## src/rtl/fir_pkg.sv

```systemverilog
// Shared definitions for the FIR coefficient bus: slot width, loader states,
// and the tap-to-slot mapping used by both the loader and the tap chain.
package fir_pkg;

   localparam int SLOT = 32;

   typedef enum logic [1:0] {
      IDLE,
      LOAD,
      COMMIT
   } state_t;

   // Tap 0 lives in the most significant slot of the packed bus.
   function automatic int slot_lsb(input int tap, input int taps);
      return (taps - 1 - tap) * SLOT;
   endfunction

endpackage

```

## src/rtl/fir_coef_loader.sv

```systemverilog
// Assembles a full coefficient set from a valid/ready stream into a shadow
// bank, then commits it to the packed coefs bus in a single edge.
module fir_coef_loader
   import fir_pkg::*;
#(
   parameter int CWIDTH = 16,
   parameter int TAPS   = 2
)
(
   input  logic                 clk,
   input  logic                 rst_n,
   input  logic                 s_valid,
   output logic                 s_ready,
   input  logic [CWIDTH-1:0]    s_data,
   input  logic                 s_last,
   input  logic                 abort,
   output logic [TAPS*SLOT-1:0] coefs,
   output logic                 coef_upd,
   output logic                 busy,
   output logic                 err,
   input  logic                 err_clr
);

   localparam int CW = $clog2(TAPS);
   localparam logic [CW-1:0] LAST_IDX = CW'(TAPS - 1);

   state_t          state_reg, state_next;
   logic [CW-1:0]   count_reg, count_next;
   logic [SLOT-1:0] shadow_reg [TAPS];
   logic [SLOT-1:0] shadow_next [TAPS];
   logic [SLOT-1:0] active_reg [TAPS];
   logic [SLOT-1:0] active_next [TAPS];
   logic            upd_reg, upd_next;
   logic            err_reg, err_next;
   logic            ready_en_reg;
   logic [SLOT-1:0] ext_data;
   logic            accept;
   logic            frame_err;

   assign ext_data = SLOT'($signed(s_data));
   // s_ready stays low until the first edge after reset release.
   assign s_ready  = ready_en_reg && (state_reg != COMMIT);
   assign accept   = s_valid && s_ready;
   assign busy     = (state_reg != IDLE);
   assign coef_upd = upd_reg;
   assign err      = err_reg;

   always_comb begin
      state_next  = state_reg;
      count_next  = count_reg;
      shadow_next = shadow_reg;
      active_next = active_reg;
      upd_next    = 1'b0;
      frame_err   = 1'b0;

      case (state_reg)
         IDLE: begin
            if (abort) begin
               count_next = '0;
            end else if (accept) begin
               if (s_last) begin
                  frame_err = 1'b1;
               end else begin
                  shadow_next[0] = ext_data;
                  count_next     = CW'(1);
                  state_next     = LOAD;
               end
            end
         end
         LOAD: begin
            if (abort) begin
               count_next = '0;
               state_next = IDLE;
            end else if (accept) begin
               shadow_next[count_reg] = ext_data;
               if (count_reg == LAST_IDX) begin
                  if (s_last) state_next = COMMIT;
                  else        frame_err  = 1'b1;
               end else begin
                  if (s_last) frame_err  = 1'b1;
                  else        count_next = count_reg + CW'(1);
               end
            end
         end
         COMMIT: begin
            active_next = shadow_reg;
            upd_next    = 1'b1;
            count_next  = '0;
            state_next  = IDLE;
         end
         default: state_next = IDLE;
      endcase

      // A framing error throws away whatever was gathered so far.
      if (frame_err) begin
         for (int i = 0; i < TAPS; i++) shadow_next[i] = '0;
         count_next = '0;
         state_next = IDLE;
      end

      err_next = (err_reg && !err_clr) || frame_err;
   end

   always_ff @(posedge clk or negedge rst_n) begin
      if (!rst_n) begin
         state_reg    <= IDLE;
         count_reg    <= '0;
         upd_reg      <= 1'b0;
         err_reg      <= 1'b0;
         ready_en_reg <= 1'b0;
         for (int i = 0; i < TAPS; i++) begin
            shadow_reg[i] <= '0;
            active_reg[i] <= '0;
         end
      end else begin
         state_reg    <= state_next;
         count_reg    <= count_next;
         upd_reg      <= upd_next;
         err_reg      <= err_next;
         ready_en_reg <= 1'b1;
         shadow_reg   <= shadow_next;
         active_reg   <= active_next;
      end
   end

   for (genvar gi = 0; gi < TAPS; gi++) begin : g_pack
      assign coefs[slot_lsb(gi, TAPS) +: SLOT] = active_reg[gi];
   end

endmodule
```

## config.mk

```make
export PLATFORM = ihp-sg13g2
export DESIGN_NAME = fir_coef_loader
export DESIGN_NICKNAME = d
export VERILOG_FILES = /design/src/rtl/fir_pkg.sv /design/src/rtl/fir_coef_loader.sv
export SDC_FILE = /design/constraint.sdc
export NUM_CORES = 1
export LEC_CHECK = 0
export BUFFER_PORTS_ARGS = -buffer_cell sg13g2_buf_1
export CORE_MARGIN = 22
export CORE_UTILIZATION = 52
export CTS_CLUSTER_SIZE = 4
export DETAILED_ROUTE_END_ITERATION = 16
export GPL_ROUTABILITY_DRIVEN = 0
export PLACE_DENSITY = 0.81
export SYNTH_ARGS = -nofsm -noshare
export SYNTH_HDL_FRONTEND = slang
export SYNTH_SLANG_ARGS = --single-unit
```

## constraint.sdc

```tcl
create_clock -name clk -period 0.96 [get_ports clk]
set_input_delay 0.048 -clock clk [delete_from_list [all_inputs] [get_ports clk]]
set_output_delay 0.048 -clock clk [all_outputs]
set_load 0.05 [all_outputs]
```

## ihp-sg13g2_excerpts/config.mk

```make
# Excerpt of ihp-sg13g2/config.mk
# A value set with ?= is a default, which the design's own settings replace.
export DONT_USE_CELLS += \
sg13g2_lgcp_1 \
sg13g2_sighold \
sg13g2_slgcp_1 \
sg13g2_dfrbp_2
export MIN_ROUTING_LAYER    ?= Metal2
export MAX_ROUTING_LAYER    ?= Metal5
```

## ihp-sg13g2_excerpts/tech.lef

```lef
# Excerpt of ihp-sg13g2/lef/sg13g2_tech.lef
LAYER Metal2
  TYPE ROUTING ;
  DIRECTION VERTICAL ;
  PITCH 0.48 ;
  WIDTH 0.20 ;
END Metal2
LAYER Metal3
  TYPE ROUTING ;
  DIRECTION HORIZONTAL ;
  PITCH 0.42 ;
  WIDTH 0.20 ;
END Metal3
LAYER Metal4
  TYPE ROUTING ;
  DIRECTION VERTICAL ;
  PITCH 0.48 ;
  WIDTH 0.20 ;
END Metal4
LAYER Metal5
  TYPE ROUTING ;
  DIRECTION HORIZONTAL ;
  PITCH 0.42 ;
  WIDTH 0.20 ;
END Metal5
# Excerpt of ihp-sg13g2/lef/sg13g2_stdcell.lef
SITE CoreSite
  CLASS CORE ;
  SIZE 0.48 BY 3.78 ;
END CoreSite
```

## ihp-sg13g2_excerpts/setRC.tcl

```tcl
# Excerpt of ihp-sg13g2/setRC.tcl
# Resistance in kohm and capacitance in pF, per um of wire. Final timing uses extracted values instead.
set_layer_rc -layer Metal2 -resistance 2.53519E-03 -capacitance 1.69121E-04
set_layer_rc -layer Metal3 -resistance 1.54329E-03 -capacitance 1.82832E-04
set_layer_rc -layer Metal4 -resistance 6.31424E-04 -capacitance 1.66454E-04
set_layer_rc -layer Metal5 -resistance 6.84051E-04 -capacitance 8.57431E-05
set_wire_rc -signal -resistance 2.07259E-03 -capacitance 1.73072E-04
set_wire_rc -clock -resistance 2.48603E-03 -capacitance 1.44812E-04
```

## ihp-sg13g2_excerpts/cells.lib

```liberty
/* An excerpt, not the whole library; the values are those that the flow read. Cells: for some kinds
   of gate, the type with the most instances after synthesis (run 1). It also covers part of the
   worst setup path after layout (run 1). Delay tables are given for some arcs of that path, cut to
   the rows and columns near its slews and loads. The other tables are samples, cut to their first
   index points. Everything else is left out. */
/* ihp-sg13g2/lib/sg13g2_stdcell_typ_1p20V_25C.lib */
library (sg13g2_stdcell_typ_1p20V_25C) {
  delay_model : table_lookup;
  capacitive_load_unit (1,pf);
  leakage_power_unit : "1pW";
  time_unit : "1ns";
  voltage_unit : "1V";
  nom_temperature : 25;
  nom_voltage : 1.2;
  operating_conditions (sg13g2_stdcell_typ_1p20V_25C) {
    process : 1;
    temperature : 25;
    voltage : 1.2;
  }
  power_lut_template (POWER_7x7ds1) {
    variable_1 : input_transition_time;
    variable_2 : total_output_net_capacitance;
  }
  lu_table_template (TIMING_DELAY_7x7ds1) {
    variable_1 : input_net_transition;
    variable_2 : total_output_net_capacitance;
  }
  power_lut_template (passive_POWER_7x1ds1) {
    variable_1 : input_transition_time;
  }
  cell (sg13g2_buf_4) {
    area : 14.5152;
    pin (X) {
      direction : "output";
      function : "A";
      timing () {
        related_pin : "A";
        timing_sense : positive_unate;
        timing_type : combinational;
        cell_fall (TIMING_DELAY_7x7ds1) {
          index_1 ("0.0186, 0.0966");
          index_2 ("0.001, 0.0936, 0.156");
          values ( \
            "0.0624446, 0.126646, 0.162059", \
            "0.0998451, 0.165055, 0.200625" \
          );
        }
      }
    }
    pin (A) {
      direction : "input";
      capacitance : 0.00370215;
    }
  }
  cell (sg13g2_dfrbpq_1) {
    area : 48.9888;
    cell_leakage_power : 510.516;
    pin (Q) {
      direction : "output";
      function : "IQ";
    }
    pin (CLK) {
      direction : "input";
      capacitance : 0.00276968;
      internal_power () {
        rise_power (passive_POWER_7x1ds1) {
          index_1 ("0.0186, 0.0966");
          values ( \
            "0.0110468, 0.0106605" \
          );
        }
      }
    }
    pin (D) {
      direction : "input";
      capacitance : 0.00141962;
    }
    pin (RESET_B) {
      direction : "input";
      capacitance : 0.00508666;
    }
    ff (IQ,IQN) {
      clear : "RESET_B'";
      clocked_on : "CLK";
      next_state : "D";
    }
  }
  cell (sg13g2_dfrbpq_2) {
    area : 50.8032;
    pin (Q) {
      direction : "output";
      function : "IQ";
      timing () {
        related_pin : "CLK";
        timing_sense : non_unate;
        timing_type : rising_edge;
        cell_fall (TIMING_DELAY_7x7ds1) {
          index_1 ("0.0186, 0.0966");
          index_2 ("0.001, 0.0468");
          values ( \
            "0.166796, 0.229169", \
            "0.204373, 0.266674" \
          );
        }
      }
    }
    pin (CLK) {
      direction : "input";
      capacitance : 0.00277906;
    }
    pin (D) {
      direction : "input";
      capacitance : 0.00142328;
    }
    pin (RESET_B) {
      direction : "input";
      capacitance : 0.00513072;
    }
    ff (IQ,IQN) {
      clear : "RESET_B'";
      clocked_on : "CLK";
      next_state : "D";
    }
  }
  cell (sg13g2_mux2_1) {
    area : 18.144;
    cell_leakage_power : 246.339;
    pin (X) {
      direction : "output";
      function : "(!S*A0)+(S*A1)";
      internal_power () {
        related_pin : "S";
        rise_power (POWER_7x7ds1) {
          index_1 ("0.0186, 0.0966");
          index_2 ("0.001, 0.0234, 0.039");
          values ( \
            "0.00907677, 0.00945737, 0.00948487", \
            "0.00898543, 0.00934673, 0.00940513" \
          );
        }
      }
    }
    pin (A0) {
      direction : "input";
      capacitance : 0.00278055;
    }
    pin (A1) {
      direction : "input";
      capacitance : 0.00288461;
    }
    pin (S) {
      direction : "input";
      capacitance : 0.00505031;
    }
  }
  cell (sg13g2_nand2_1) {
    area : 7.2576;
    cell_leakage_power : 81.2456;
    pin (Y) {
      direction : "output";
      function : "!(A*B)";
    }
    pin (A) {
      direction : "input";
      capacitance : 0.00288593;
    }
    pin (B) {
      direction : "input";
      capacitance : 0.00297812;
    }
  }
  cell (sg13g2_nand2_2) {
    area : 10.8864;
    pin (Y) {
      direction : "output";
      function : "!(A*B)";
      timing () {
        related_pin : "B";
        timing_sense : negative_unate;
        timing_type : combinational;
        cell_fall (TIMING_DELAY_7x7ds1) {
          index_1 ("0.0186, 0.0966, 0.174");
          index_2 ("0.001, 0.0468, 0.078");
          values ( \
            "0.0335398, 0.133185, 0.199677", \
            "0.0573555, 0.170153, 0.237361", \
            "0.0707263, 0.201703, 0.271956" \
          );
        }
      }
    }
    pin (A) {
      direction : "input";
      capacitance : 0.00559162;
    }
    pin (B) {
      direction : "input";
      capacitance : 0.00571313;
    }
  }
  cell (sg13g2_nor2_2) {
    area : 10.8864;
    pin (Y) {
      direction : "output";
      function : "!(A+B)";
      timing () {
        related_pin : "B";
        timing_sense : negative_unate;
        timing_type : combinational;
        cell_rise (TIMING_DELAY_7x7ds1) {
          index_1 ("0.0186, 0.0966");
          index_2 ("0.001, 0.0234");
          values ( \
            "0.0310609, 0.0993172", \
            "0.0515849, 0.133242" \
          );
        }
      }
    }
    pin (A) {
      direction : "input";
      capacitance : 0.00580332;
    }
    pin (B) {
      direction : "input";
      capacitance : 0.00560432;
    }
  }
  cell (sg13g2_o21ai_1) {
    area : 9.072;
    cell_leakage_power : 126.64;
    pin (Y) {
      direction : "output";
      function : "!((A1+A2)*B1)";
    }
    pin (A1) {
      direction : "input";
      capacitance : 0.00337155;
    }
    pin (A2) {
      direction : "input";
      capacitance : 0.0033406;
    }
    pin (B1) {
      direction : "input";
      capacitance : 0.00320963;
    }
  }
  cell (sg13g2_or2_1) {
    area : 9.072;
    pin (X) {
      direction : "output";
      function : "(A+B)";
      timing () {
        related_pin : "A";
        timing_sense : positive_unate;
        timing_type : combinational;
        cell_fall (TIMING_DELAY_7x7ds1) {
          index_1 ("0.0186, 0.0966, 0.174");
          index_2 ("0.001, 0.0234, 0.039");
          values ( \
            "0.0927283, 0.157376, 0.193404", \
            "0.122088, 0.187558, 0.223618", \
            "0.142595, 0.209748, 0.246085" \
          );
        }
      }
    }
    pin (A) {
      direction : "input";
      capacitance : 0.00246875;
    }
    pin (B) {
      direction : "input";
      capacitance : 0.00229712;
    }
  }
}
```

Word level (Yosys, flattened, before mapping)
Cells that the tools add are included.

Register bits after elaboration: 134. Input bits: 22. Output and inout bits: 68. Logic and storage cells: 81.

Add/sub/neg operators: 1. $lt $le $gt $ge: 2. Eq/ne operators: 14. Muxes and demuxes: 38. Bitwise operators: 1. Reductions and logical operators: 16.

Operators with widths (number): $mux W64 (3); $mux W32 (5); $bwmux W64 (1); $pmux W32 S2 (1); $demux W32 S1 (1); $ne A4 B4 Y1 const B (5); $mux W1 (16); $mux W2 (8); $ne A3 B3 Y1 const B (5); $reduce_and A6 Y1 (2); $reduce_bool A2 Y1 (3); $logic_and A1 B1 Y1 (4); $pmux W2 S2 (1); $reduce_and A4 Y1 (1); $reduce_bool A4 Y1 (1); $pmux W1 S3 (1); $reduce_and A3 Y1 (1); $reduce_bool A3 Y1 (1); $eq A2 B1 Y1 const B (1); $eq A2 B2 Y1 const B (1); $ge A2 B2 Y1 const B (1); $logic_not A2 Y1 (1); $lt A2 B1 Y1 const B (1); $ne A2 B1 Y1 const B (1); other kinds (6) (6).

Longest topological paths before layout
Gate-level depths: netlist (run 1).

Depth after elaboration: 10. Mapped depth: 7. Gate-level depth less buffers: 4.

Least setup slack after synthesis (run 1)
Ideal clock, no wire load.

Path type: reg2reg. Start: register state_reg[0]. End: register active_reg (netlist bit coefs[30]). Data arrival time: 728 ps. Slack: 106 ps. Stages on the path, launching flop included: 5. Buffers on the path: 2. Clock period less this slack: 854 ps. Path through: dfrbpq_1 > nand2b_1 > buf_2 > buf_2 > mux2_1.

Word-level cells in the longest chain between the ends: 1.

RTL lines: start: declaration (RTL line fir_coef_loader.sv:27) `state_t state_reg, state_next;`; start signal: assignment (RTL line fir_coef_loader.sv:116) `state_reg <= state_next;`; $eq A2 B2 Y1 (RTL line fir_coef_loader.sv:56) `case (state_reg)`; end signal: assignment (RTL line fir_coef_loader.sv:122) `active_reg <= active_next;`; end: declaration (RTL line fir_coef_loader.sv:31) `logic [SLOT-1:0] active_reg [TAPS];`.

Every way passes these cells. A chain may end at the register's enable or synchronous reset.

Final worst setup path (run 1)
Start: register state_reg[1]. End: register shadow_reg[1] in the netlist's numbering.

Word-level cells in the longest chain between the ends: 8.

RTL lines: $ne A2 B2 Y1 (RTL line fir_coef_loader.sv:42) `assign s_ready = ready_en_reg && (state_reg != COMMIT);`; $logic_and A1 B1 Y1 (RTL line fir_coef_loader.sv:42); $logic_and A1 B1 Y1 (RTL line fir_coef_loader.sv:43) `assign accept = s_valid && s_ready;`; $mux W1, on equally long branches (RTL line fir_coef_loader.sv:74, fir_coef_loader.sv:60); $mux W1, on equally long branches (RTL line fir_coef_loader.sv:71, fir_coef_loader.sv:58); $pmux W1 S2 (RTL line fir_coef_loader.sv:56); $ne A2 B1 Y1 (no line) / $reduce_bool A2 Y1 (equally long branches); $reduce_and A3 Y1 (no line); end signal: assignment (RTL line fir_coef_loader.sv:121) `shadow_reg <= shadow_next;`; end: declaration (RTL line fir_coef_loader.sv:29) `logic [SLOT-1:0] shadow_reg [TAPS];`.

Parallel ways exist; a longest one is shown, timed or not.

Cells and area after synthesis (run 1), for the excerpt's cell types
Instances and area: dfrbpq_1 (number 70, area 3429.2 um^2); o21ai_1 (number 35, area 317.5 um^2); nand2_1 (number 33, area 239.5 um^2); mux2_1 (number 32, area 580.6 um^2); nand2_2 (number 2, area 21.8 um^2); or2_1 (number 2, area 18.1 um^2); buf_4 (number 1, area 14.5 um^2); nor2_2 (number 1, area 10.9 um^2); types not in the excerpt (16) (number 79, area 705.8 um^2); all cells (number 255, area 5337.9 um^2).

Worst setup path after layout (run 1), arc by arc
Loads are pin plus wire capacitance. Wire resistance can move a delay away from a plain table lookup.

Path type: reg2reg. Clock arrival at the launching flip-flop: 0.3312 ns.

Arc by arc: dfrbpq_2 (timing arc CLK to Q, edges rise to fall, wire delay to the input 0.0000 ns, input slew 0.0325 ns, fanout 4, load 0.0213 pF, cell delay 0.2009 ns, output arrival 0.5321 ns); nor2_2 (timing arc B to Y, edges fall to rise, wire delay to the input 0.0004 ns, input slew 0.0452 ns, fanout 4, load 0.0145 pF, cell delay 0.0820 ns, output arrival 0.6145 ns); buf_2 (timing arc A to X, edges rise to rise, wire delay to the input 0.0001 ns, input slew 0.0784 ns, fanout 2, load 0.0102 pF, cell delay 0.0989 ns, output arrival 0.7135 ns); nand2_2 (timing arc B to Y, edges rise to fall, wire delay to the input 0.0001 ns, input slew 0.0339 ns, fanout 2, load 0.0090 pF, cell delay 0.0560 ns, output arrival 0.7696 ns); or2_1 (timing arc A to X, edges fall to fall, wire delay to the input 0.0001 ns, input slew 0.0482 ns, fanout 3, load 0.0140 pF, cell delay 0.1415 ns, output arrival 0.9113 ns); buf_4 (timing arc A to X, edges fall to fall, wire delay to the input 0.0002 ns, input slew 0.0611 ns, fanout 7, load 0.0394 pF, cell delay 0.1092 ns, output arrival 1.0206 ns); o21ai_1 (timing arc A1 to Y, edges fall to rise, wire delay to the input 0.0008 ns, input slew 0.0443 ns, fanout 1, load 0.0052 pF, cell delay 0.1058 ns, output arrival 1.1273 ns).

Data arrival time: 1.1273 ns. Required time: 1.1586 ns. Slack: 0.0313 ns.

==> results of run 1 <==
==> final timing paths <==
path                                            startpoint                    endpoint  cells past startpoint  slack [ps]
min in group asynchronous                            rst_n   shadow_reg[5]$_DFFE_PN0P_                      1          40
max in group asynchronous                            rst_n       coefs[62]$_DFFE_PN0P_                      2         610
worst max register to register    state_reg[1]$_DFFE_PN0P_   shadow_reg[1]$_DFFE_PN0P_                      6          30
worst max-delay path              state_reg[1]$_DFFE_PN0P_   shadow_reg[1]$_DFFE_PN0P_                      6          30
worst min register to register  shadow_reg[62]$_DFFE_PN0P_  shadow_reg[62]$_DFFE_PN0P_                      2         290
worst min-delay path                               s_valid               err$_DFF_PN0_                      4          30
==> layer usage <==
layer | GRT usage | share of wire | wire (µm)
Metal5 | 0 | 0 | 0
Metal4 | 0 | 0.018 | 186
Metal3 | 0.102 | 0.42 | 4280
Metal2 | 0.184 | 0.57 | 5820
==> cell type report <==
class	instances	share of cell area
Inverter	19	0.0149
Multi-Input combinational cell	121	0.196
Clock inverter	10	0.00785
Tie cell	1	0.00105
Sequential cell	70	0.495
Timing Repair Buffer	153	0.228
Clock buffer	17	0.0565
==> repair_timing <==
action,4_1_cts,5_1_grt
setup endpoints to repair,39,88
gates resized for setup,40,35
pin swaps,3,3
setup buffers,9,6
hold buffers,18,0
endpoints found under the hold margin,35,0
==> power breakdown <==
| part | internal, mW | switching, mW | total (mW) |
|---|---|---|---|
| logic | 0.131 | 0.162 | 0.294 |
| clock network | 1.29 | 0.784 | 2.07 |
| registers | 4.08 | 0.0348 | 4.11 |
==> cell usage in the layout, fill, tap and decap left out, drive strengths merged <==
master         n
xor2           1
nand3          2
and2           5
a22oi          1
nand2b         2
nand2         35
or2            2
tiehi          1
buf          152
inv           29
mux2          33
dlygate4sd3   18
nor2           2
o21ai         35
dfrbpq        70
nand3b         1
a21oi          2
==> cells in the mapped netlist <==
cell type | number | area, µm²
a21oi_1 | 2 | 18.1
a22oi_1 | 1 | 10.8
and2_1 | 3 | 27.2
and2_2 | 2 | 21.8
buf_1 | 32 | 232
buf_16 | 1 | 45.4
buf_2 | 6 | 54.4
buf_4 | 1 | 14.5
buf_8 | 4 | 94.3
dfrbpq_1 | 70 | 3430
inv_1 | 19 | 103
mux2_1 | 32 | 581
mux2_2 | 1 | 20.0
nand2_1 | 33 | 240
nand2_2 | 2 | 21.8
nand2b_1 | 2 | 18.1
nand3_1 | 2 | 18.1
nand3b_1 | 1 | 12.7
nor2_1 | 1 | 7.26
nor2_2 | 1 | 10.9
o21ai_1 | 35 | 318
or2_1 | 2 | 18.1
tiehi | 1 | 7.26
xor2_1 | 1 | 14.5
==> through the flow <==
step                TNS, ps  instance area (µm²)   util
finish                    0                 6930  0.700
global route           -103                 6930  0.700
CTS                   -33.0                 6750  0.682
detailed placement     -196                 5850  0.591
global placement          0                 5850  0.591
floorplan                 0                 5340      -
==> critical path, stage by stage (launching register included) <==
cell and delay, ps:
dfrbpq_2 200, nor2_2 80, buf_2 100, nand2_2 60, or2_1 140, buf_4 110
o21ai_1 110
==> cell families (layout without fill, tap and decap cells) <==
group | Yosys count | after routing
buffers and inverters | 63 | 199
other | 1 | 1
multiplexers | 33 | 33
AO/OA/AOI/OAI | 38 | 38
XOR/XNOR | 1 | 1
flip-flops | 70 | 70
AND/OR/NAND/NOR | 49 | 49
==> summary.md, run 1 <==
| Metric | Value |
|---|---|
| Status | `complete, but fails checks` |
| Failing checks | `max-fanout violations` |
| Xor/xnor share of the synthesized area | `0.00272` |
| Fmax achieved | `1080 MHz` |
| Clock tree buffer depth | `2` |
| Post-Place Setup Slack | `-36.8 ps` |
| Seq/Total Area, Yosys | `0.642` |
| Flops & latches, synth | `70` |
| Slew @ Worst Pin | `253 ps` |
| Clock sink count | `70` |
| Filler instances | `427` |
| Max Slew Vio Count | `0` |
| Die width | `145 µm` |
| First-pass GRT wire length | `15.7 mm` |
| Synth Warn # | `1` |
| Worst min path class | `in2reg` |
| Largest family of logic cells by synthesized area | `multiplexers` |
| Multi-input gate area in the final layout | `1360 µm²` |
| Post-route insts no fill | `391` |
| Pwr per Cell Area | `934 nW/µm²` |
| I/O Buffers | `89` |
| DRT Pass-1 Iters | `4` |
| DR WL/cell | `26.3 µm` |
| Initial antenna violation count | `0` |
| Clock Skew | `3.47 ps` |
| Nets | `405` |
| Routed wire length | `10.3 mm` |
| Final critical-path setup slack | `31.3 ps` |
| RSZ-0062 raised after global routing | `true` |
| Crit path DAT | `1130 ps` |
| Peak supply drop | `38.1 mV` |
| Skew-Pair Late Insertion Delay | `330 ps` |
| Pin count of the biggest net entering global routing | `17` |
| Gate Count Post-Synth | `255` |
| Crit Path Class | `reg2reg` |
| Critical Path RT | `1160 ps` |
| Leakage | `246 nW` |
| Top Ports | `90` |
| Antenna diodes | `0` |
| Sequential cell area | `3430 µm²` |
| Period utilisation layout | `0.967` |
| Overall Power | `6.48 mW` |
| Site row count | `26` |
| Vias in the first global route | `2202` |
| HPWL after detailed placement | `7.58 mm` |
| GRT Resource Usage Total | `0.0690` |
| Average cell area after synthesis | `20.9 µm²` |
| Mux cell area share after synthesis | `0.113` |
| Simple-gate area share of the yosys netlist | `0.0741` |
| Startpoint types | `flip-flop` |
| CTS Root Cell | `buf_4` |
| Clock transition at the registers of the reported paths | `30 ps` |
| Tap cells | `0` |
| Fin crit period | `929 ps` |
| Relative slew slack | `0.899` |
| Synthesized area | `5340 µm²` |
| Initial Util | `0.539` |
| Hold Fails Final Rpt | `0` |
| Compound-gate portion of the synthesized area | `0.0649` |
| Vias/cell | `5.29` |
| Crit path max fanout | `7` |
| Total CTS buffers | `17` |
| WHS | `26.7 ps` |
| TritonCTS clock tree | `done` |
| Grt ovf | `0` |
| Max-fanout violation count | `1` |
| P&R area growth vs syn | `29.9%` |
| Htree depth | `4` |
| Remaining DRCs | `0` |
| 1st-iter DRT viols | `83` |
| Via count | `2070` |
| Mapped Nets | `277` |
| Worst setup EP type | `flip-flop` |
| Share of layout cells above drive strength 1 | `0.217` |
| Core box area | `9910 µm²` |
| DRT antenna net count | `0` |
| Die area | `21100 µm²` |
| Post-Place Cells | `332` |
| Max-cap violations | `0` |
| Post-synth cell types | `24` |
| Chip height | `145 µm` |
| Final setup violation count | `0` |
(Power assumes the default switching activity.)
==> inputs of run 2 (changes only) <==
--- a/config.mk
+++ b/config.mk
@@ -5,12 +5,12 @@
 export SDC_FILE = /design/constraint.sdc
 export NUM_CORES = 1
 export LEC_CHECK = 0
-export BUFFER_PORTS_ARGS = -buffer_cell sg13g2_buf_1
-export CORE_MARGIN = 22
+export BUFFER_PORTS_ARGS = -buffer_cell sg13g2_buf_2
 export CORE_UTILIZATION = 52
 export CTS_CLUSTER_SIZE = 4
 export DETAILED_ROUTE_END_ITERATION = 16
 export GPL_ROUTABILITY_DRIVEN = 0
+export HOLD_SLACK_MARGIN = 0.1
 export PLACE_DENSITY = 0.81
 export SYNTH_ARGS = -nofsm -noshare
 export SYNTH_HDL_FRONTEND = slang
==> run 2 against run 1 <==
The run still ends with max-fanout violations unresolved; fmax down 3.1%; final cell count fell by 1.3%; sequential power is essentially flat.
==> summary.md, run 2 (same netlist as run 1, synthesis figures left out) <==
| Metric | Value |
|---|---|
| Post-Route Setup TNS | `0 ps (unchanged)` |
| Fin crit period | `958 ps (was 929 ps)` |
| Nets | `400 (was 405)` |
| Most frequent cells in the layout | `buf_2 (88), dfrbpq_1 (67), o21ai_1 (35) (was buf_1 (76), dfrbpq_1 (68), o21ai_1 (35))` |
| Chip height | `136 µm (was 145 µm)` |
| DRT antenna net count | `0 (unchanged)` |
| Leakage | `243 nW (was 246 nW)` |
| Die area | `18600 µm² (was 21100 µm²)` |
| Most used cell, CP | `buf_8` |
| Pwr per Cell Area | `918 nW/µm² (was 934 nW/µm²)` |
| Startpoint types | `flip-flop (unchanged)` |
| Post-Place Setup Slack | `0.605 ps (was -36.8 ps)` |
| Hold Fails Final Rpt | `0 (unchanged)` |
| Register-to-register setup slack | `2 ps (was 30 ps)` |
| Fmax achieved | `1040 MHz (was 1080 MHz)` |
| Top Ports | `90 (unchanged)` |
| First-pass GRT wire length | `14.5 mm (was 15.7 mm)` |
| Final setup violation count | `0 (unchanged)` |
| Max-fanout violation count | `1 (unchanged)` |
| Wire length on Metal2 | `5.52 mm (was 5.82 mm)` |
| HPWL after detailed placement | `7.18 mm (was 7.58 mm)` |
| Worst min path class | `in2reg (unchanged)` |
| GRT Resource Usage Total | `0.0735 (was 0.0690)` |
| Failing checks | `max-fanout violations (unchanged)` |
| Most common cell after layout, fill and taps aside | `buf_2 (was buf_1)` |
| Grt ovf | `0 (unchanged)` |
| Via count | `2042 (was 2070)` |
| Routed wire length | `9.78 mm (was 10.3 mm)` |
| Clock transition at the registers of the reported paths | `30 ps (about the same)` |
| Initial Util | `0.539 (unchanged)` |
| Peak supply drop | `8.53 mV (was 38.1 mV)` |
| Initial antenna violation count | `0 (unchanged)` |
| Crit path max fanout | `8 (was 7)` |
| DRT Pass-1 Iters | `4 (unchanged)` |
| Max-cap violations | `0 (unchanged)` |
| Period utilisation layout | `0.998 (was 0.967)` |
| Total CTS buffers | `17 (unchanged)` |
| Status | `complete, but fails checks (unchanged)` |
| Skew-Pair Late Insertion Delay | `330 ps (about the same)` |
| Critical path buffers and inverters | `3 (was 2)` |
| Crit Path Class | `reg2reg (unchanged)` |
| Max layer used | `Metal4 (unchanged)` |
| Clock sink count | `70 (unchanged)` |
| Relative slew slack | `0.912 (was 0.899)` |
| Capturing point of the worst reg2reg path | `coefs[35]$_DFFE_PN0P_ (was shadow_reg[1]$_DFFE_PN0P_)` |
| Slew @ Worst Pin | `220 ps (was 253 ps)` |
| Worst r2r src | `state_reg[0]$_DFFE_PN0P_ (was state_reg[1]$_DFFE_PN0P_)` |
| DR WL Metal3 | `4.07 mm (was 4.28 mm)` |
| Max Slew Vio Count | `0 (unchanged)` |
| Core box area | `9910 µm² (unchanged)` |
| Clock tree buffer depth | `2 (unchanged)` |
| TritonCTS clock tree | `done (unchanged)` |
| Worst path slowest cell | `dfrbpq_2 (unchanged)` |
| Tap cells | `0 (unchanged)` |
| Vias in the first global route | `2174 (was 2202)` |
| I/O Buffers | `89 (unchanged)` |
| Cells on worst reg2reg path | `5 (was 6)` |
| CP peak stage delay | `200 ps (about the same)` |
| Die width | `136 µm (was 145 µm)` |
| Critical path endpoint | `coefs[35]$_DFFE_PN0P_ (was shadow_reg[1]$_DFFE_PN0P_)` |
| Remaining DRCs | `0 (unchanged)` |
| Clock Skew | `3.37 ps (was 3.47 ps)` |
| Crit path DAT | `1170 ps (was 1130 ps)` |
| Final critical-path setup slack | `1.85 ps (was 31.3 ps)` |
| Vias/cell | `5.29 (about the same)` |
| Cell family with most CP delay | `buffers and inverters (was simple AND/OR/NAND/NOR gates)` |
| CTS Root Cell | `buf_4 (unchanged)` |
| Share of layout cells above drive strength 1 | `0.389 (was 0.217)` |
| 1st-iter DRT viols | `130 (was 83)` |
| Htree depth | `4 (unchanged)` |
| Worst-path cell chain | `nand2b_2 > buf_8 > buf_1 > buf_8 > mux2_1 (was nor2_2 > buf_2 > nand2_2 > or2_1 > buf_4 > o21ai_1)` |
| Pin count of the biggest net entering global routing | `17 (unchanged)` |
| CP Depth | `5 (was 6)` |
| DR WL/cell | `25.3 µm (was 26.3 µm)` |
| Site row count | `26 (unchanged)` |
| Critical Path RT | `1170 ps (was 1160 ps)` |
| P&R area growth vs syn | `32.4% (was 29.9%)` |
| RSZ-0062 raised after global routing | `true (unchanged)` |
| Worst setup EP type | `flip-flop (unchanged)` |
| Antenna diodes | `0 (unchanged)` |
| Worst setup path start | `state_reg[0]$_DFFE_PN0P_ (was state_reg[1]$_DFFE_PN0P_)` |
| Filler instances | `416 (was 427)` |
| Routed wire length on Metal4 | `191 µm (was 186 µm)` |
==> run 2: cell type report <==
cell class / instances / area, µm² / share of cell area
timing repair buffer: 148 / 1680 / 0.237
inverter: 19 / 103 / 0.0146
clock buffer: 17 / 392 / 0.0555
multi-input combinational: 121 / 1400 / 0.198
clock inverter: 10 / 54.4 / 0.00770
tie: 1 / 7.26 / 0.00103
sequential: 70 / 3430 / 0.486
==> run 2: worst min-delay path by stage <==
| stage | to | cells past startpoint | startpoint |
|---|---|---|---|
| after floorplan | coef_upd$_DFF_PN0_ | 0 | rst_n |
| after global placement | shadow_reg[36]$_DFFE_PN0P_ | 3 | s_data[4] |
| after detailed placement | err$_DFF_PN0_ | 3 | err_clr |
| after CTS | err$_DFF_PN0_ | 4 | err_clr |
| after global routing | err$_DFF_PN0_ | 4 | err_clr |
| final | err$_DFF_PN0_ | 4 | err_clr |
==> run 2: through the flow <==
stage | std cells | utilization | hold WS (ps) | area, µm² | power [mW]
after global routing | 386 | 0.713 | 256 | 7070 | 6.69
after CTS | 383 | 0.697 | 261 | 6910 | 6.51
after detailed placement | 332 | 0.612 | 240 | 6070 | 4.39
after floorplan | 255 | - | 145 | 5340 | 4.27
final | 386 | 0.713 | 266 | 7070 | 6.49
after global placement | 332 | 0.612 | 238 | 6070 | 4.38
==> run 2: worst reg2reg max path, stage delays in order (launching register included) <==
cell and delay, ps:
dfrbpq_2 200, nand2b_2 100, buf_8 70, buf_1 170, buf_8 140, mux2_1 160
==> run 2: metal layers <==
metal	global-route usage	vias to the layer above
Metal5	0	-
Metal1	-	1117
Metal3	0.114	27
Metal4	0.000509	0
Metal2	0.188	898
==> run 2: what timing repair did <==
item | 4_1_cts | 5_1_grt
endpoints found under the setup margin | 8 | 80
hold endpoints to repair | 41 | 0
hold buffers | 21 | 0
setup buffers | 3 | 3
gates resized for setup | 7 | 33
pin swaps | 0 | 8
==> run 2: report_power, final <==
part           internal (mW)  switching [mW]  total (mW)
registers               4.08          0.0366        4.12
clock network           1.28           0.782        2.07
logic                  0.147           0.159       0.306
==> inputs of run 3 (changes only) <==
--- a/config.mk
+++ b/config.mk
@@ -12,6 +12,7 @@
 export GPL_ROUTABILITY_DRIVEN = 0
 export HOLD_SLACK_MARGIN = 0.1
 export PLACE_DENSITY = 0.81
+export RECOVER_POWER = 25
 export SYNTH_ARGS = -nofsm -noshare
 export SYNTH_HDL_FRONTEND = slang
 export SYNTH_SLANG_ARGS = --single-unit
==> run 3 against run 2 <==
The run still ends with max-fanout violations unresolved; final cell count stayed put; cell area is 0.54% lower; largest cell class unchanged; clock-buffer cell count stayed put; via count is 0.59% higher; sequential power hardly changed; critical path type is now reg2out; sequential share of layout area is 0.26 points higher.
==> summary.md, run 3 (same netlist as run 1, synthesis figures left out) <==
| Metric | Value |
|---|---|
| Status | `complete, but fails checks (unchanged)` |
| Failing checks | `max-fanout violations (unchanged)` |
| I/O Buffers | `89 (unchanged)` |
| Pin count of the biggest net entering global routing | `17 (unchanged)` |
| Hold_sp | `err_clr (unchanged)` |
| Antenna diodes | `0 (unchanged)` |
| Htree depth | `4 (unchanged)` |
| Hold Fails Final Rpt | `0 (unchanged)` |
| Chip height | `136 µm (unchanged)` |
| Site row count | `26 (unchanged)` |
| P&R area growth vs syn | `31.6% (was 32.4%)` |
| Relative slew slack | `0.912 (about the same)` |
| Most frequent cells in the layout | `buf_2 (85), dfrbpq_1 (67), o21ai_1 (35) (was buf_2 (88), dfrbpq_1 (67), o21ai_1 (35))` |
| Vias in the first global route | `2174 (unchanged)` |
| Worst min path class | `in2reg (unchanged)` |
| Peak supply drop | `8.53 mV (about the same)` |
| Via count | `2054 (was 2042)` |
| Total CTS buffers | `17 (unchanged)` |
| Period utilisation layout | `0.999 (was 0.998)` |
| DRT Pass-1 Iters | `4 (unchanged)` |
| Critical Path RT | `910 ps (was 1170 ps)` |
| Crit path DAT | `910 ps (was 1170 ps)` |
| Startpoint types | `flip-flop (unchanged)` |
| Crit path max fanout | `4 (was 8)` |
| Clock Skew | `3.11 ps (was 3.37 ps)` |
| Finished Cell Area | `7030 µm² (was 7070 µm²)` |
| Most common cell after layout, fill and taps aside | `buf_2 (unchanged)` |
| Clock transition at the registers of the reported paths | `30 ps (about the same)` |
| Worst setup path start | `state_reg[0]$_DFFE_PN0P_ (unchanged)` |
| Initial antenna violation count | `0 (unchanged)` |
| Fmax achieved | `1040 MHz (about the same)` |
| Post-Place Cells | `332 (unchanged)` |
| Worst path slowest cell | `dfrbpq_2 (unchanged)` |
| Leakage | `244 nW (was 243 nW)` |
| Clock tree buffer depth | `2 (unchanged)` |
| Post-route insts no fill | `386 (unchanged)` |
| TritonCTS clock tree | `done (unchanged)` |
| Skew-Pair Late Insertion Delay | `330 ps (about the same)` |
| Tap cells | `0 (unchanged)` |
| Top Ports | `90 (unchanged)` |
| Slew @ Worst Pin | `220 ps (about the same)` |
| Worst setup EP type | `output port (was flip-flop)` |
| Share of layout cells above drive strength 1 | `0.376 (was 0.389)` |
| Max Slew Vio Count | `0 (unchanged)` |
| Nets | `400 (unchanged)` |
| Worst r2r src | `state_reg[0]$_DFFE_PN0P_ (unchanged)` |
| Remaining DRCs | `0 (unchanged)` |
| Max-cap violations | `0 (unchanged)` |
| Vias/cell | `5.32 (was 5.29)` |
| DRT antenna net count | `0 (unchanged)` |
| CP peak stage delay | `190 ps (was 200 ps)` |
| Most used cell, CP | `buf_8 (unchanged)` |
| Worst-path cell chain | `nand2b_2 > buf_8 > and2_1 > buf_8 (was nand2b_2 > buf_8 > buf_1 > buf_8 > mux2_1)` |
| Max-fanout violation count | `1 (unchanged)` |
| CTS Root Cell | `buf_4 (unchanged)` |
| First-pass GRT wire length | `14.5 mm (unchanged)` |
| Fin crit period | `959 ps (was 958 ps)` |
| Grt ovf | `0 (unchanged)` |
| GRT Resource Usage Total | `0.0735 (unchanged)` |
| 1st-iter DRT viols | `134 (was 130)` |
| Register-to-register setup slack | `1 ps (was 2 ps)` |
| DR WL/cell | `25.3 µm (about the same)` |
| Die width | `136 µm (unchanged)` |
| Die area | `18600 µm² (unchanged)` |
| Post-place instance area | `6070 µm² (unchanged)` |
| Pwr per Cell Area | `922 nW/µm² (was 918 nW/µm²)` |
| Final setup violation count | `0 (unchanged)` |
| Post-Route Utilization | `0.709 (was 0.713)` |
| HPWL after detailed placement | `7.18 mm (unchanged)` |
| Clock sink count | `70 (unchanged)` |
| RSZ-0062 raised after global routing | `true (unchanged)` |
| Initial Util | `0.539 (unchanged)` |
| Core box area | `9910 µm² (unchanged)` |
| Routed wire length | `9.78 mm (about the same)` |
| Crit Path Class | `reg2out (was reg2reg)` |
## run 3: cell types whose count changed in the layout (fill, tap and decap cells not counted)
| cell | change |
|---|---|
| buf_2 | -3 |
| buf_1 | +5 |
| buf_8 | -2 |
## run 3: per-stage QoR
step	total power, mW	hold slack, ps	setup slack [ps]	TNS, ps
finish	6.48	264	1.04	0
global route	6.68	256	-65.3	-1140
CTS	6.51	261	-25.1	-84.4
detailed placement	4.39	240	0.605	0
global placement	4.38	238	43.5	0
floorplan	4.27	145	106	0
## run 3: where the power goes
group	total (mW)	internal, mW	switching (mW)
combinational	0.297	0.139	0.158
sequential	4.11	4.08	0.0362
clock	2.07	1.29	0.785
## run 3: worst max-delay path: cells and delay by family, from the launching register on
family                 cells  cell delay (ps)
AND/OR/NAND/NOR            2              210
buffers and inverters      2              180
flip-flops                 1              190
## run 3: layout make-up
cell class,count,area [µm²]
Clock buffer,17,392
Clock inverter,10,54.4
Fill cell,422,2880
Inverter,19,103
Multi-Input combinational cell,121,1400
Sequential cell,70,3430
Tie cell,1,7.26
Timing Repair Buffer,148,1640
## run 3: worst paths after layout
check | endpoint | cells after the start
max reg2reg | coefs[36]$_DFFE_PN0P_ | 5
min | err$_DFF_PN0_ | 4
min in group asynchronous | coefs[35]$_DFFE_PN0P_ | 2
min reg2reg | shadow_reg[11]$_DFFE_PN0P_ | 2
max | s_ready | 4
max in group asynchronous | coefs[36]$_DFFE_PN0P_ | 4
## run 3: repair_timing
action / in CTS / in global routing
endpoints found under the setup margin: 8 / 80
pin swaps: 0 / 8
endpoints found under the hold margin: 41 / 0
hold buffers: 21 / 0
resized for setup: 7 / 33
setup buffers: 3 / 3
## run 3: per-layer routing
| layer | GRT usage | wire length (µm) | share of wire | up-vias |
|---|---|---|---|---|
| Metal3 | 0.114 | 4030 | 0.41 | 29 |
| Metal1 | - | - | - | 1119 |
| Metal5 | 0 | 0 | 0 | - |
| Metal2 | 0.188 | 5580 | 0.57 | 906 |
| Metal4 | 0.000509 | 162 | 0.017 | 0 |
